===== src/rtl/trig_series_accelerator.sv =====
// Sequential truncated-Taylor sin/cos engine: one series term per clock, shared term register.
// Latency N+1 cycles start->done; start is ignored unless ready (no queueing).
module trig_series_accelerator #(
  parameter int W         = 10,
  parameter int CW        = 12,
  parameter int MAX_TERMS = 8,
  localparam int NW       = $clog2(MAX_TERMS + 1)
) (
  input  logic          clk,
  input  logic          rst,
  input  logic          start,
  input  logic          mode,
  input  logic [W-1:0]  x,
  input  logic [NW-1:0] n_terms,
  output logic [W:0]    result,
  output logic          ready,
  output logic          done
);

  typedef enum logic [1:0] {IDLE, LOAD, CALC} state_t;

  localparam int ROM_N = 2 ** NW;
  localparam logic [W:0] ONE_T = (W + 1)'(1) << W;
  localparam logic signed [W+2:0] ONE_S = (W + 3)'(1) << W;

  // round(2^CW / n!); the factorial stops growing once the quotient is certainly zero.
  function automatic logic [CW:0] recip_fact(input int n);
    longint f;
    f = 1;
    for (int i = 2; i <= n; i++) begin
      if (f <= (longint'(1) << (CW + 2))) f = f * i;
    end
    return (CW + 1)'(((longint'(1) << (CW + 1)) + f) / (2 * f));
  endfunction

  logic [CW:0] cos_rom [ROM_N];
  logic [CW:0] sin_rom [ROM_N];

  for (genvar g = 0; g < ROM_N; g++) begin : g_rom
    localparam logic [CW:0] C_COS = (g < MAX_TERMS) ? recip_fact(2 * g)     : '0;
    localparam logic [CW:0] C_SIN = (g < MAX_TERMS) ? recip_fact(2 * g + 1) : '0;
    assign cos_rom[g] = C_COS;
    assign sin_rom[g] = C_SIN;
  end

  state_t                state_q;
  logic                  mode_q;
  logic [W-1:0]          x_q;
  logic [NW-1:0]         n_q;
  logic [NW-1:0]         k_q;
  logic [W:0]            x2_q;
  logic [W:0]            t_q;
  logic signed [W+2:0]   acc_q;
  logic [W:0]            result_q;
  logic                  ready_q;
  logic                  done_q;

  logic [CW:0]           coef;
  logic [W+CW+1:0]       prod_tc;
  logic [2*W+1:0]        prod_tx;
  logic [2*W-1:0]        prod_xx;
  logic [W:0]            term;
  logic [W:0]            t_d;
  logic [W:0]            x2_d;
  logic signed [W+2:0]   term_s;
  logic signed [W+2:0]   acc_d;
  logic [W:0]            result_d;
  logic [NW-1:0]         n_d;
  logic                  last;

  assign coef    = mode_q ? sin_rom[k_q] : cos_rom[k_q];
  assign prod_tc = {{(CW + 1){1'b0}}, t_q} * {{(W + 1){1'b0}}, coef};
  assign prod_tx = {{(W + 1){1'b0}}, t_q} * {{(W + 1){1'b0}}, x2_q};
  assign prod_xx = {{W{1'b0}}, x_q} * {{W{1'b0}}, x_q};
  assign term    = (W + 1)'(prod_tc >> CW);
  assign t_d     = (W + 1)'(prod_tx >> W);
  assign x2_d    = (W + 1)'(prod_xx >> W);
  assign term_s  = signed'({2'b00, term});
  // Series signs alternate: even terms add, odd terms subtract.
  assign acc_d   = k_q[0] ? (acc_q - term_s) : (acc_q + term_s);
  assign last    = (k_q == n_q - 1'b1);

  always_comb begin
    result_d = acc_d[W:0];
    if (acc_d < 0)          result_d = '0;
    else if (acc_d > ONE_S) result_d = ONE_T;
  end

  always_comb begin
    n_d = n_terms;
    if (n_terms == '0)                 n_d = NW'(1);
    else if (n_terms > NW'(MAX_TERMS)) n_d = NW'(MAX_TERMS);
  end

  always_ff @(posedge clk or negedge rst) begin
    if (!rst) begin
      state_q  <= IDLE;
      mode_q   <= 1'b0;
      x_q      <= '0;
      n_q      <= '0;
      k_q      <= '0;
      x2_q     <= '0;
      t_q      <= '0;
      acc_q    <= '0;
      result_q <= '0;
      ready_q  <= 1'b1;
      done_q   <= 1'b0;
    end else begin
      case (state_q)
        IDLE: begin
          done_q <= 1'b0;
          if (start) begin
            mode_q  <= mode;
            x_q     <= x;
            n_q     <= n_d;
            ready_q <= 1'b0;
            state_q <= LOAD;
          end
        end
        LOAD: begin
          x2_q    <= x2_d;
          t_q     <= mode_q ? {1'b0, x_q} : ONE_T;
          acc_q   <= '0;
          k_q     <= '0;
          state_q <= CALC;
        end
        CALC: begin
          acc_q <= acc_d;
          t_q   <= t_d;
          k_q   <= k_q + 1'b1;
          if (last) begin
            result_q <= result_d;
            done_q   <= 1'b1;
            ready_q  <= 1'b1;
            state_q  <= IDLE;
          end
        end
        default: begin
          ready_q <= 1'b1;
          done_q  <= 1'b0;
          state_q <= IDLE;
        end
      endcase
    end
  end

  assign result = result_q;
  assign ready  = ready_q;
  assign done   = done_q;

endmodule


===== config.mk =====
export PLATFORM = asap7
export DESIGN_NAME = trig_series_accelerator
export DESIGN_NICKNAME = d
export VERILOG_FILES = /design/src/rtl/trig_series_accelerator.sv
export SDC_FILE = /design/constraint.sdc
export NUM_CORES = 1
export LEC_CHECK = 0
export BUFFER_PORTS_ARGS = -buffer_cell BUFx3_ASAP7_75t_R
export CORE_MARGIN = 0.5
export CORE_UTILIZATION = 35
export CORNER = BC
export CTS_CLUSTER_DIAMETER = 30
export DETAILED_ROUTE_END_ITERATION = 7
export SYNTH_ARGS = -nofsm -noshare
export SYNTH_HDL_FRONTEND = slang
export SYNTH_SLANG_ARGS = --single-unit

===== constraint.sdc =====
# times in ps, capacitances in fF
create_clock -name clk -period 1945 [get_ports clk]
set_input_delay 389 -clock clk [delete_from_list [all_inputs] [get_ports clk]]
set_output_delay 389 -clock clk [all_outputs]
set_load 5 [all_outputs]

==> results of run 1 <==
## layout make-up
cell class                      instances  area share (%)
Clock buffer                           11           0.896
Clock inverter                          5           0.215
Tie cell                               68            1.46
Multi-Input combinational cell       1226            74.7
Tap cell                              174            2.49
Inverter                              276            5.98
Sequential cell                        68            12.7
Timing Repair Buffer                   37            1.59
## final timing paths
check	endpoint	slack (ps)	from
max in group asynchronous	ready	1528	rst
worst max-delay path	result[2]	830	k_q[0]
min in group asynchronous	done	366	rst
worst max register to register	result[2]	830	k_q[0]
worst min register to register	ready	40	ready
worst min-delay path	ready	40	ready
## synthesized netlist by cell type (2+ instances only)
master         n
NAND2x1       48
XOR2x2        48
AO221x1        5
AO31x2        10
OR4x1         24
OA222x2        6
AND2x2        56
DFFASRHQNx1   68
AND2x4         4
OA211x2       33
BUFx6f         2
OR5x1          9
AO32x1        14
OA31x2         5
MAJx2         46
FAx1         133
OA221x2        3
BUFx4f         2
NAND3x1       11
OA22x2         9
AOI211x1       4
BUFx2         89
AO211x2        7
AND4x1        10
AOI22x1        8
OR3x1         68
AO21x1        97
OA21x2        43
AOI21x1       31
OR3x2          2
NOR2x1       200
BUFx3          7
OR2x2         53
OAI22x1       16
AND3x1        39
AND5x1         4
AOI221x1       3
INVx1        273
OAI21x1       14
NOR3x1         8
AO22x1        10
XNOR2x2      138
## metrics by stage
step	worst slack [ps]	util, %	instance area (sq um)
3_5_place_dp	840	36.1	201
6_report	830	36.5	203
5_1_grt	795	36.5	203
2_1_floorplan	970	-	200
3_3_place_gp	850	36.1	201
4_1_cts	837	36.5	203
## worst max-delay path: cells and delay by family (launching register included)
family,cells,cell delay (ps)
buf+inv,6,85
flops,1,116
xor+xnor,3,88
compound gates,8,247
fa+ha+maj,9,268
simple gates,11,286
## routing by layer
layer	vias to the layer above	global-route usage, %
M2	8068	21.0
M3	742	17.3
M6	0	0
M4	55	0.864
M1	5112	-
M5	0	0.754
M7	-	0
## sequential cells by signal (all words and copies together), names as in the netlist
name and cells:
mode_q 1, n_q 4, acc_q 13, result 11
state_q 2, x2_q 10, k_q 4, ready 1
x_q 10, done 1, t_q 11
## cell usage in the layout, fill, tap and decap left out, types with 46 or more instances in the layout
cell,instances
INVx1,273
XNOR2x2,138
OR3x1,68
XOR2x2,48
AO21x1,97
DFFASRHQNx1,68
OR2x2,53
NOR2x1,200
AND2x2,56
TIEHIx1,68
FAx1,133
MAJx2,46
NAND2x1,48
## cell families (layout without fill, tap and decap cells)
| logic type | Yosys count | count (layout) |
|---|---|---|
| other cells | 1 | 68 |
| xor+xnor | 187 | 187 |
| simple gates | 539 | 539 |
| buf+inv | 376 | 329 |
| compound gates | 321 | 321 |
| flops | 68 | 68 |
| fa+ha+maj | 179 | 179 |
==> summary.md, run 1 <==
| Metric | Value |
|---|---|
| Register area | `25.8 sq um` |
| Synth unique cells | `53` |
| Antenna violation net count after detailed routing | `0` |
| Mean cell area of the mapped netlist | `0.118 sq um` |
| Number of non-filler instances in the completed layout | `1865` |
| Routed WL per cell | `2.23 microns` |
| Diodes inserted | `0` |
| Share of synthesized area occupied by flip-flops and latches | `13.0%` |
| Die footprint | `613 sq um` |
| XOR/XNOR Fraction of Synth Area | `15.2%` |
| Most Frequent Cell on Critical Path | `FAx1` |
| Count of final hold-check violations | `0` |
| Highest routed metal layer | `M5` |
| Proportion of netlist area held by the largest area contributor | `13.7%` |
| Post-synthesis instance area | `198 sq um` |
| Worst Setup Path Type | `register to register` |
| Wirelength, routed | `4.16 mm` |
| Portion of the clock cycle consumed by the worst path in the final layout | `57.3%` |
| WL M2 | `1.66 mm` |
| Cell type with the highest aggregate area in the netlist | `FAx1` |
| Worst endpoint data arrival time | `1151 ps` |
| Time the worst path needs with I/O delays and setup | `1115 ps` |
| # clock sinks | `68` |
| Setup TNS | `0 ps` |
| Register-to-Register Path Depth | `37` |
| Worst Tran Pin Value | `186 ps` |
| Layout Nets | `1837` |
| Warnings from Yosys | `1` |
| Post-CTS Resized | `0` |
| Status | `finished, final reports clean` |
| Number of stages on the worst hold path | `1` |
| Biggest area contributors in the synthesized netlist | `FAx1 14%, DFFASRHQNx1 13%, XNOR2x2 11%` |
| Total of flip-flops plus latches after synthesis | `68` |
| Synthesized-area fraction occupied by ao, oa, aoi and oai cells | `19.7%` |
| # placed instances | `1849` |
| Post-CTS clock slew at the launch and capture registers of the worst setup and hold paths | `13 ps` |
| Worst setup EP type | `register` |
| Basic-gate share of the synthesized area counting and, or, nand and nor cells | `25.2%` |
| Top flip-flop cell by instance count after synthesis | `DFFASRHQNx1` |
| CP peak stage delay | `116 ps` |
| Fillcell total | `2707` |
| Clock buffer depth | `2` |
| Type of element launching the critical path | `register` |
| Share of synthesized cell area in full adder, half adder and majority cells | `16.8%` |
| Vert. Die Dim | `24.8 microns` |
| Final max-slew violation count | `0` |
| Leftover overflow at the end of global routing | `0` |
| Fraction of layout instances using a drive strength above 1 | `31.0%` |
| Post-detailed-route DRC marker count | `0` |
| GRT Util Overall | `8.29%` |
| Worst slew margin relative to its limit | `41.9%` |
| Htree depth | `3` |
| RSZ-0062 raised after global routing | `no` |
| I/O Pins | `31` |
| Routed length on M3 | `2.15 mm` |
| Pin count of the biggest net entering global routing | `69` |
| Starting density of the core | `35.5%` |
| Reported max-cap violation count | `0` |
| Clock buffer count from CTS | `9` |
| DP Wirelength | `3.27 mm` |
| Async S/R FF share, synth | `100%` |
| Weighted congestion reported at the end of routability-driven placement | `0.583` |
| Worst skew pair latency | `42 ps` |
| Root cell of the clock tree | `BUFx8` |
| Detailed-routing iteration count for the pre-antenna-repair pass | `6` |
| Worst Path Max Fanout | `29` |
| Global-route wire length before repair | `6.67 mm` |
| Crit path required time | `1982 ps` |
| Cell count after synthesis | `1671` |
| Via count of the first global-routing pass | `12900` |
| Multi-input logic area | `152 sq um` |
| Die Wd | `24.8 microns` |
| Crit path max-delay cell type | `DFFASRHQNx1` |
| P&R area growth vs syn | `2.97%` |
| Vias | `14000` |
| Endpoints failing setup | `0` |
| Core region area | `557 sq um` |
| Clock tree from TritonCTS | `done` |
| Number of post-CTS setup repair buffers | `0` |
| Main combinational cell family by area after synthesis | `simple AND/OR/NAND/NOR gates` |
| Worst Hold Margin | `39.8 ps` |
| Count of input and output buffers | `30` |
| Final Skew | `3.11 ps` |
| Wire length on M4 | `325 microns` |
| Cts hold-fix bufs | `0` |
| Violation count after the first detailed-routing iteration | `280` |
| Peak clock frequency supported by timing | `897 MHz` |
| Drt via density | `7.49` |
| Class of the most critical hold timing path | `register to register` |
| Cell row count | `87` |
Power of run 1 is not shown: default switching activity piles up to over one toggle a cycle in this logic, so the estimate is an artifact.
==> run 2: changes to the inputs <==
clock period = 980 ps   (was 1945 ps; I/O delays follow)
==> summary.md, run 2 (same netlist as run 1, synthesis figures left out) <==
| Metric | Value |
|---|---|
| Most frequent standard cell in the layout excluding fill and tap cells | `INVx1` |
| Vert. Die Dim | `24.8 microns (unchanged)` |
| Leftover overflow at the end of global routing | `0 (unchanged)` |
| Post-detailed-route DRC marker count | `0 (unchanged)` |
| Flip-flop count of the largest register, all copies and words added | `13 (unchanged)` |
| Worst endpoint data arrival time | `986 ps (-166 ps)` |
| Worst Path Max Fanout | `12 (-59%)` |
| Final max-slew violation count | `0 (unchanged)` |
| Portion of the clock cycle consumed by the worst path in the final layout | `97.9% (+41 points)` |
| P&R area growth vs syn | `6.21%` |
| Global-route wire length before repair | `6.80 mm (+2.1%)` |
| CP peak stage delay | `52 ps (-64 ps)` |
| WL M2 | `1.67 mm (+0.60%)` |
| Clock buffer depth | `2 (unchanged)` |
| Layout Nets | `1902 (+3.5%)` |
| Hold wc startpoint | `ready` |
| Detailed-routing iteration count for the pre-antenna-repair pass | `4 (-2)` |
| Antenna violation net count after detailed routing | `0 (unchanged)` |
| Type of element launching the critical path | `register` |
| Wire length on M4 | `297 microns (-8.6%)` |
| Hold EP | `ready` |
| DP Wirelength | `3.34 mm (+2.1%)` |
| Htree depth | `3 (unchanged)` |
| Wirelength, routed | `4.22 mm (+1.4%)` |
| Violation count after the first detailed-routing iteration | `343 (+23%)` |
| Reg-to-reg setup timing slack | `21 ps (-810 ps)` |
| Clock buffer count from CTS | `9 (unchanged)` |
| Status | `finished, final reports clean` |
| Most Frequent Cell on Critical Path | `FAx1` |
| Number of stages on the worst hold path | `1 (unchanged)` |
| Time the worst path needs with I/O delays and setup | `959 ps (-155 ps)` |
| RSZ-0062 raised after global routing | `yes` |
| Commonest cells after routing, fill and taps aside | `273 x INVx1, 200 x NOR2x1, 138 x XNOR2x2, 133 x FAx1, 98 x BUFx3` |
| Setup TNS | `0 ps (unchanged)` |
| Fraction of layout instances using a drive strength above 1 | `33.8% (+2.8 points)` |
| GRT Util Overall | `8.44% (+0.15 points)` |
| Crit path required time | `1006 ps (-976 ps)` |
| Count of final hold-check violations | `0 (unchanged)` |
| Die Wd | `24.8 microns (unchanged)` |
| Final Skew | `4.69 ps (+1.58 ps)` |
| Count of input and output buffers | `30 (unchanged)` |
| Starting density of the core | `35.5% (unchanged)` |
| Cts hold-fix bufs | `0 (unchanged)` |
| Crit path max-delay cell type | `DFFASRHQNx1` |
| Worst Setup Path Type | `register to register` |
| Diodes inserted | `0 (unchanged)` |
| Clock tree from TritonCTS | `done` |
| Weighted congestion reported at the end of routability-driven placement | `0.573 (-1.7%)` |
| Worst slew margin relative to its limit | `46.7% (+4.8 points)` |
| Worst setup EP type | `register` |
| Vias | `14200 (+1.5%)` |
| Routed length on M3 | `2.22 mm (+3.2%)` |
| Cell row count | `87 (unchanged)` |
| Worst skew pair latency | `43 ps (+2 ps)` |
| Reg-to-reg critical path endpoint | `result[4]` |
| Via count of the first global-routing pass | `13500 (+4.1%)` |
| Register ranked first by flip-flop count | `acc_q` |
| Post-CTS clock slew at the launch and capture registers of the worst setup and hold paths | `12 ps (about the same)` |
| Core region area | `557 sq um (unchanged)` |
| Peak clock frequency supported by timing | `1040 MHz (+16%)` |
| Reported max-cap violation count | `0 (unchanged)` |
| I/O Pins | `31 (unchanged)` |
| Drt via density | `7.35 (-1.9%)` |
| Worst Tran Pin Value | `171 ps (-15.5 ps)` |
| Crit-path leading delay family | `simple AND/OR/NAND/NOR gates` |
| Class of the most critical hold timing path | `register to register` |
| Root cell of the clock tree | `BUFx8` |
| Pin count of the biggest net entering global routing | `69 (unchanged)` |
| Endpoints failing setup | `0 (unchanged)` |
| Register-to-Register Path Depth | `40 (+8.1%)` |
| Routed WL per cell | `2.19 microns (-2.0%)` |
| # clock sinks | `68 (unchanged)` |
| Die footprint | `613 sq um (unchanged)` |
| Startpoint of the lowest-slack register-to-register path | `mode_q` |
| Buffers plus inverters on the worst setup path | `8 (+2)` |
## run 2: worst max path at each step
stage	end	cells after the start	from
2_1_floorplan	result[0]	39	k_q[1]
3_3_place_gp	result[4]	33	k_q[0]
3_5_place_dp	result[4]	33	k_q[0]
4_1_cts	result[4]	39	k_q[0]
5_1_grt	result[2]	40	mode_q
6_report	result[4]	40	mode_q
## run 2: routing by layer
metal	track usage, %	vias up	part of all wire [%]
M7	0	-	0
M2	20.7	8217	39
M1	-	5243	-
M4	0.959	42	7.0
M6	0	0	0
M5	0.892	0	0.90
M3	18.1	684	53
## run 2: layout make-up
type	count	area, sq um
fillers	2695	347
clock inverters	2	0.160
clock buffers	14	2.46
repair buffers	102	9.05
well taps	174	5.07
multi-input cells	1226	152
inverters	276	12.2
flip-flops and latches	68	25.8
tie cells	68	2.97
## run 2: stage by stage
step / cell area, sq um / setup WS (ps) / hold slack [ps] / std cells / utilization (%)
floorplan: 200 / 5.46 / 38.3 / 1738 / -
detailed placement: 204 / -18.7 / 39.8 / 1875 / 36.5
finish: 210 / 20.6 / 40.0 / 1930 / 37.7
global route: 210 / -15.7 / 41.2 / 1930 / 37.7
global placement: 204 / -4.13 / 39.6 / 1875 / 36.5
CTS: 207 / 4.27 / 40.1 / 1896 / 37.1
## run 2: timing repair
action	CTS	global route
endpoints found under the setup margin	12	13
gates resized for setup	1	7
cloned	0	1
setup buffers	5	33
pin swaps	4	43
## run 2: worst reg2reg max path: cells and delay by family (launching register included)
family / cells / stage delay (ps)
compound gates: 8 / 179
xor+xnor: 3 / 88
fa+ha+maj: 8 / 238
buf+inv: 8 / 138
flops: 1 / 52
simple gates: 13 / 250
Power of run 2 is left out for the same reason.
==> run 3: changes to the inputs <==
CELL_PAD_IN_SITES_DETAIL_PLACEMENT = 1   (was unset)
CELL_PAD_IN_SITES_GLOBAL_PLACEMENT = 2   (was unset)
HOLD_SLACK_MARGIN = 6.0   (was unset)
PLACE_DENSITY_LB_ADDON = 0.1   (was unset)
==> summary.md, run 3 (same netlist as run 1, synthesis figures left out) <==
| Metric | Value |
|---|---|
| Least setup slack across all paths after layout | `29.7 ps (+9.13 ps)` |
| Worst setup EP type | `register` |
| Time the worst path needs with I/O delays and setup | `950 ps (-9.13 ps)` |
| Worst Setup Path Type | `register to register` |
| Pin count of the biggest net entering global routing | `69 (unchanged)` |
| Count of input and output buffers | `30 (unchanged)` |
| Die footprint | `613 sq um (unchanged)` |
| Drt via density | `7.29 (-0.87%)` |
| Worst skew pair latency | `43 ps (about the same)` |
| Most Frequent Cell on Critical Path | `FAx1` |
| I/O Pins | `31 (unchanged)` |
| Violation count after the first detailed-routing iteration | `215 (-37%)` |
| Global routing usage on M4 | `0.725% (-0.23 points)` |
| Antenna violation net count after detailed routing | `0 (unchanged)` |
| Worst-case setup slack after placement | `-4.29 ps (+14.4 ps)` |
| Clock tree from TritonCTS | `done` |
| Wirelength, routed | `4.73 mm (+12%)` |
| Status | `finished, final reports clean` |
| Worst Path Max Fanout | `12 (unchanged)` |
| Peak clock frequency supported by timing | `1050 MHz (+0.96%)` |
| Hold wc startpoint | `acc_q[12]` |
| Startpoint of the lowest-slack register-to-register path | `mode_q` |
| Routed WL per cell | `2.47 microns (+13%)` |
| Routing layer with the top usage in global route | `M2` |
| Endpoints failing setup | `0 (unchanged)` |
| Worst slew margin relative to its limit | `32.7% (-14 points)` |
| Worst endpoint data arrival time | `987 ps (about the same)` |
| Reported max-cap violation count | `0 (unchanged)` |
| P&R area growth vs syn | `5.40%` |
| Cell row count | `87 (unchanged)` |
| Vias | `13900 (-1.7%)` |
| Register ranked first by flip-flop count | `acc_q` |
| Starting density of the core | `35.5% (unchanged)` |
| Final max-slew violation count | `0 (unchanged)` |
| Die Wd | `24.8 microns (unchanged)` |
| Layout Nets | `1885 (-0.89%)` |
| Core region area | `557 sq um (unchanged)` |
| Portion of the clock cycle consumed by the worst path in the final layout | `97.0% (-0.93 points)` |
| M2 Resource Use GR | `22.8% (+2.1 points)` |
| Via count of the first global-routing pass | `13600 (+1.4%)` |
| Global Route M3 Usage | `21.0% (+2.9 points)` |
| Count of final hold-check violations | `0 (unchanged)` |
| Detailed-routing iteration count for the pre-antenna-repair pass | `4 (unchanged)` |
| Setup TNS | `0 ps (unchanged)` |
| Fraction of layout instances using a drive strength above 1 | `33.3% (-0.53 points)` |
| Post-CTS clock slew at the launch and capture registers of the worst setup and hold paths | `13 ps (about the same)` |
| Worst Tran Pin Value | `215 ps (+44.9 ps)` |
| Leftover overflow at the end of global routing | `0 (unchanged)` |
| Type of element launching the critical path | `register` |
| Vert. Die Dim | `24.8 microns (unchanged)` |
| Class of the most critical hold timing path | `register to register` |
| Most frequent standard cell in the layout excluding fill and tap cells | `INVx1` |
| Crit-path leading delay family | `simple AND/OR/NAND/NOR gates` |
| Buffers plus inverters on the worst setup path | `8 (unchanged)` |
| Global-route wire length before repair | `7.39 mm (+8.6%)` |
| Root cell of the clock tree | `BUFx8` |
| Origin of the worst setup path | `mode_q` |
| Final Skew | `3.82 ps (-0.867 ps)` |
| Post-detailed-route DRC marker count | `0 (unchanged)` |
| Clock buffer count from CTS | `9 (unchanged)` |
| # clock sinks | `68 (unchanged)` |
| Weighted congestion reported at the end of routability-driven placement | `0.548 (-4.4%)` |
| Crit path max-delay cell type | `DFFASRHQNx1` |
| Diodes inserted | `0 (unchanged)` |
| CP peak stage delay | `48 ps (-4 ps)` |
| Htree depth | `3 (unchanged)` |
| Crit path required time | `1016 ps (+10 ps)` |
| Commonest cells after routing, fill and taps aside | `272 x INVx1, 199 x NOR2x1, 138 x XNOR2x2, 133 x FAx1, 95 x AO21x1` |
| GRT Util Overall | `9.45% (+1.0 points)` |
| DP Wirelength | `3.79 mm (+13%)` |
| Cts hold-fix bufs | `0 (unchanged)` |
| Flip-flop count of the largest register, all copies and words added | `13 (unchanged)` |
| Clock buffer depth | `2 (unchanged)` |
## run 3: final timing paths
check                            end  slack [ps]  cells after the start
setup / recovery           result[3]          30                     40
hold / removal             acc_q[12]          40                      1
setup reg to reg           result[3]          30                     40
hold reg to reg            acc_q[12]          40                      1
max in group asynchronous      ready         733                      1
min in group asynchronous     x_q[3]         166                      1
## run 3: area by class of cell
type / instances / area, sq um
Clock inverter: 6 / 0.467
Tap cell: 174 / 5.07
Timing Repair Buffer: 85 / 7.90
Tie cell: 68 / 2.97
Sequential cell: 68 / 25.8
Fill cell: 3426 / 349
Multi-Input combinational cell: 1226 / 152
Inverter: 276 / 12.2
Clock buffer: 10 / 1.75
## run 3: stage by stage
stage / utilization (%) / instance area, sq um / hold slack (ps) / instances
finish: 37.4 / 208 / 40.4 / 1913
detailed placement: 36.7 / 204 / 40.0 / 1885
global route: 37.4 / 208 / 40.8 / 1913
floorplan: - / 200 / 38.3 / 1738
global placement: 36.7 / 204 / 39.8 / 1885
CTS: 37.1 / 207 / 40.3 / 1902
## run 3: timing repair
action	in CTS	in global routing
endpoints found under the hold margin	0	0
resized for setup	0	11
pin swaps	1	18
setup endpoints to repair	8	13
setup buffers	1	11
## run 3: routing by layer
layer	part of all wire, %	vias up	wire, microns
M3	53	361	2520
M2	43	8327	2040
M7	0	-	0
M6	0	0	0
M4	2.8	43	134
M5	0.66	0	31
M1	-	5208	-
Power of run 3 is left out for the same reason.
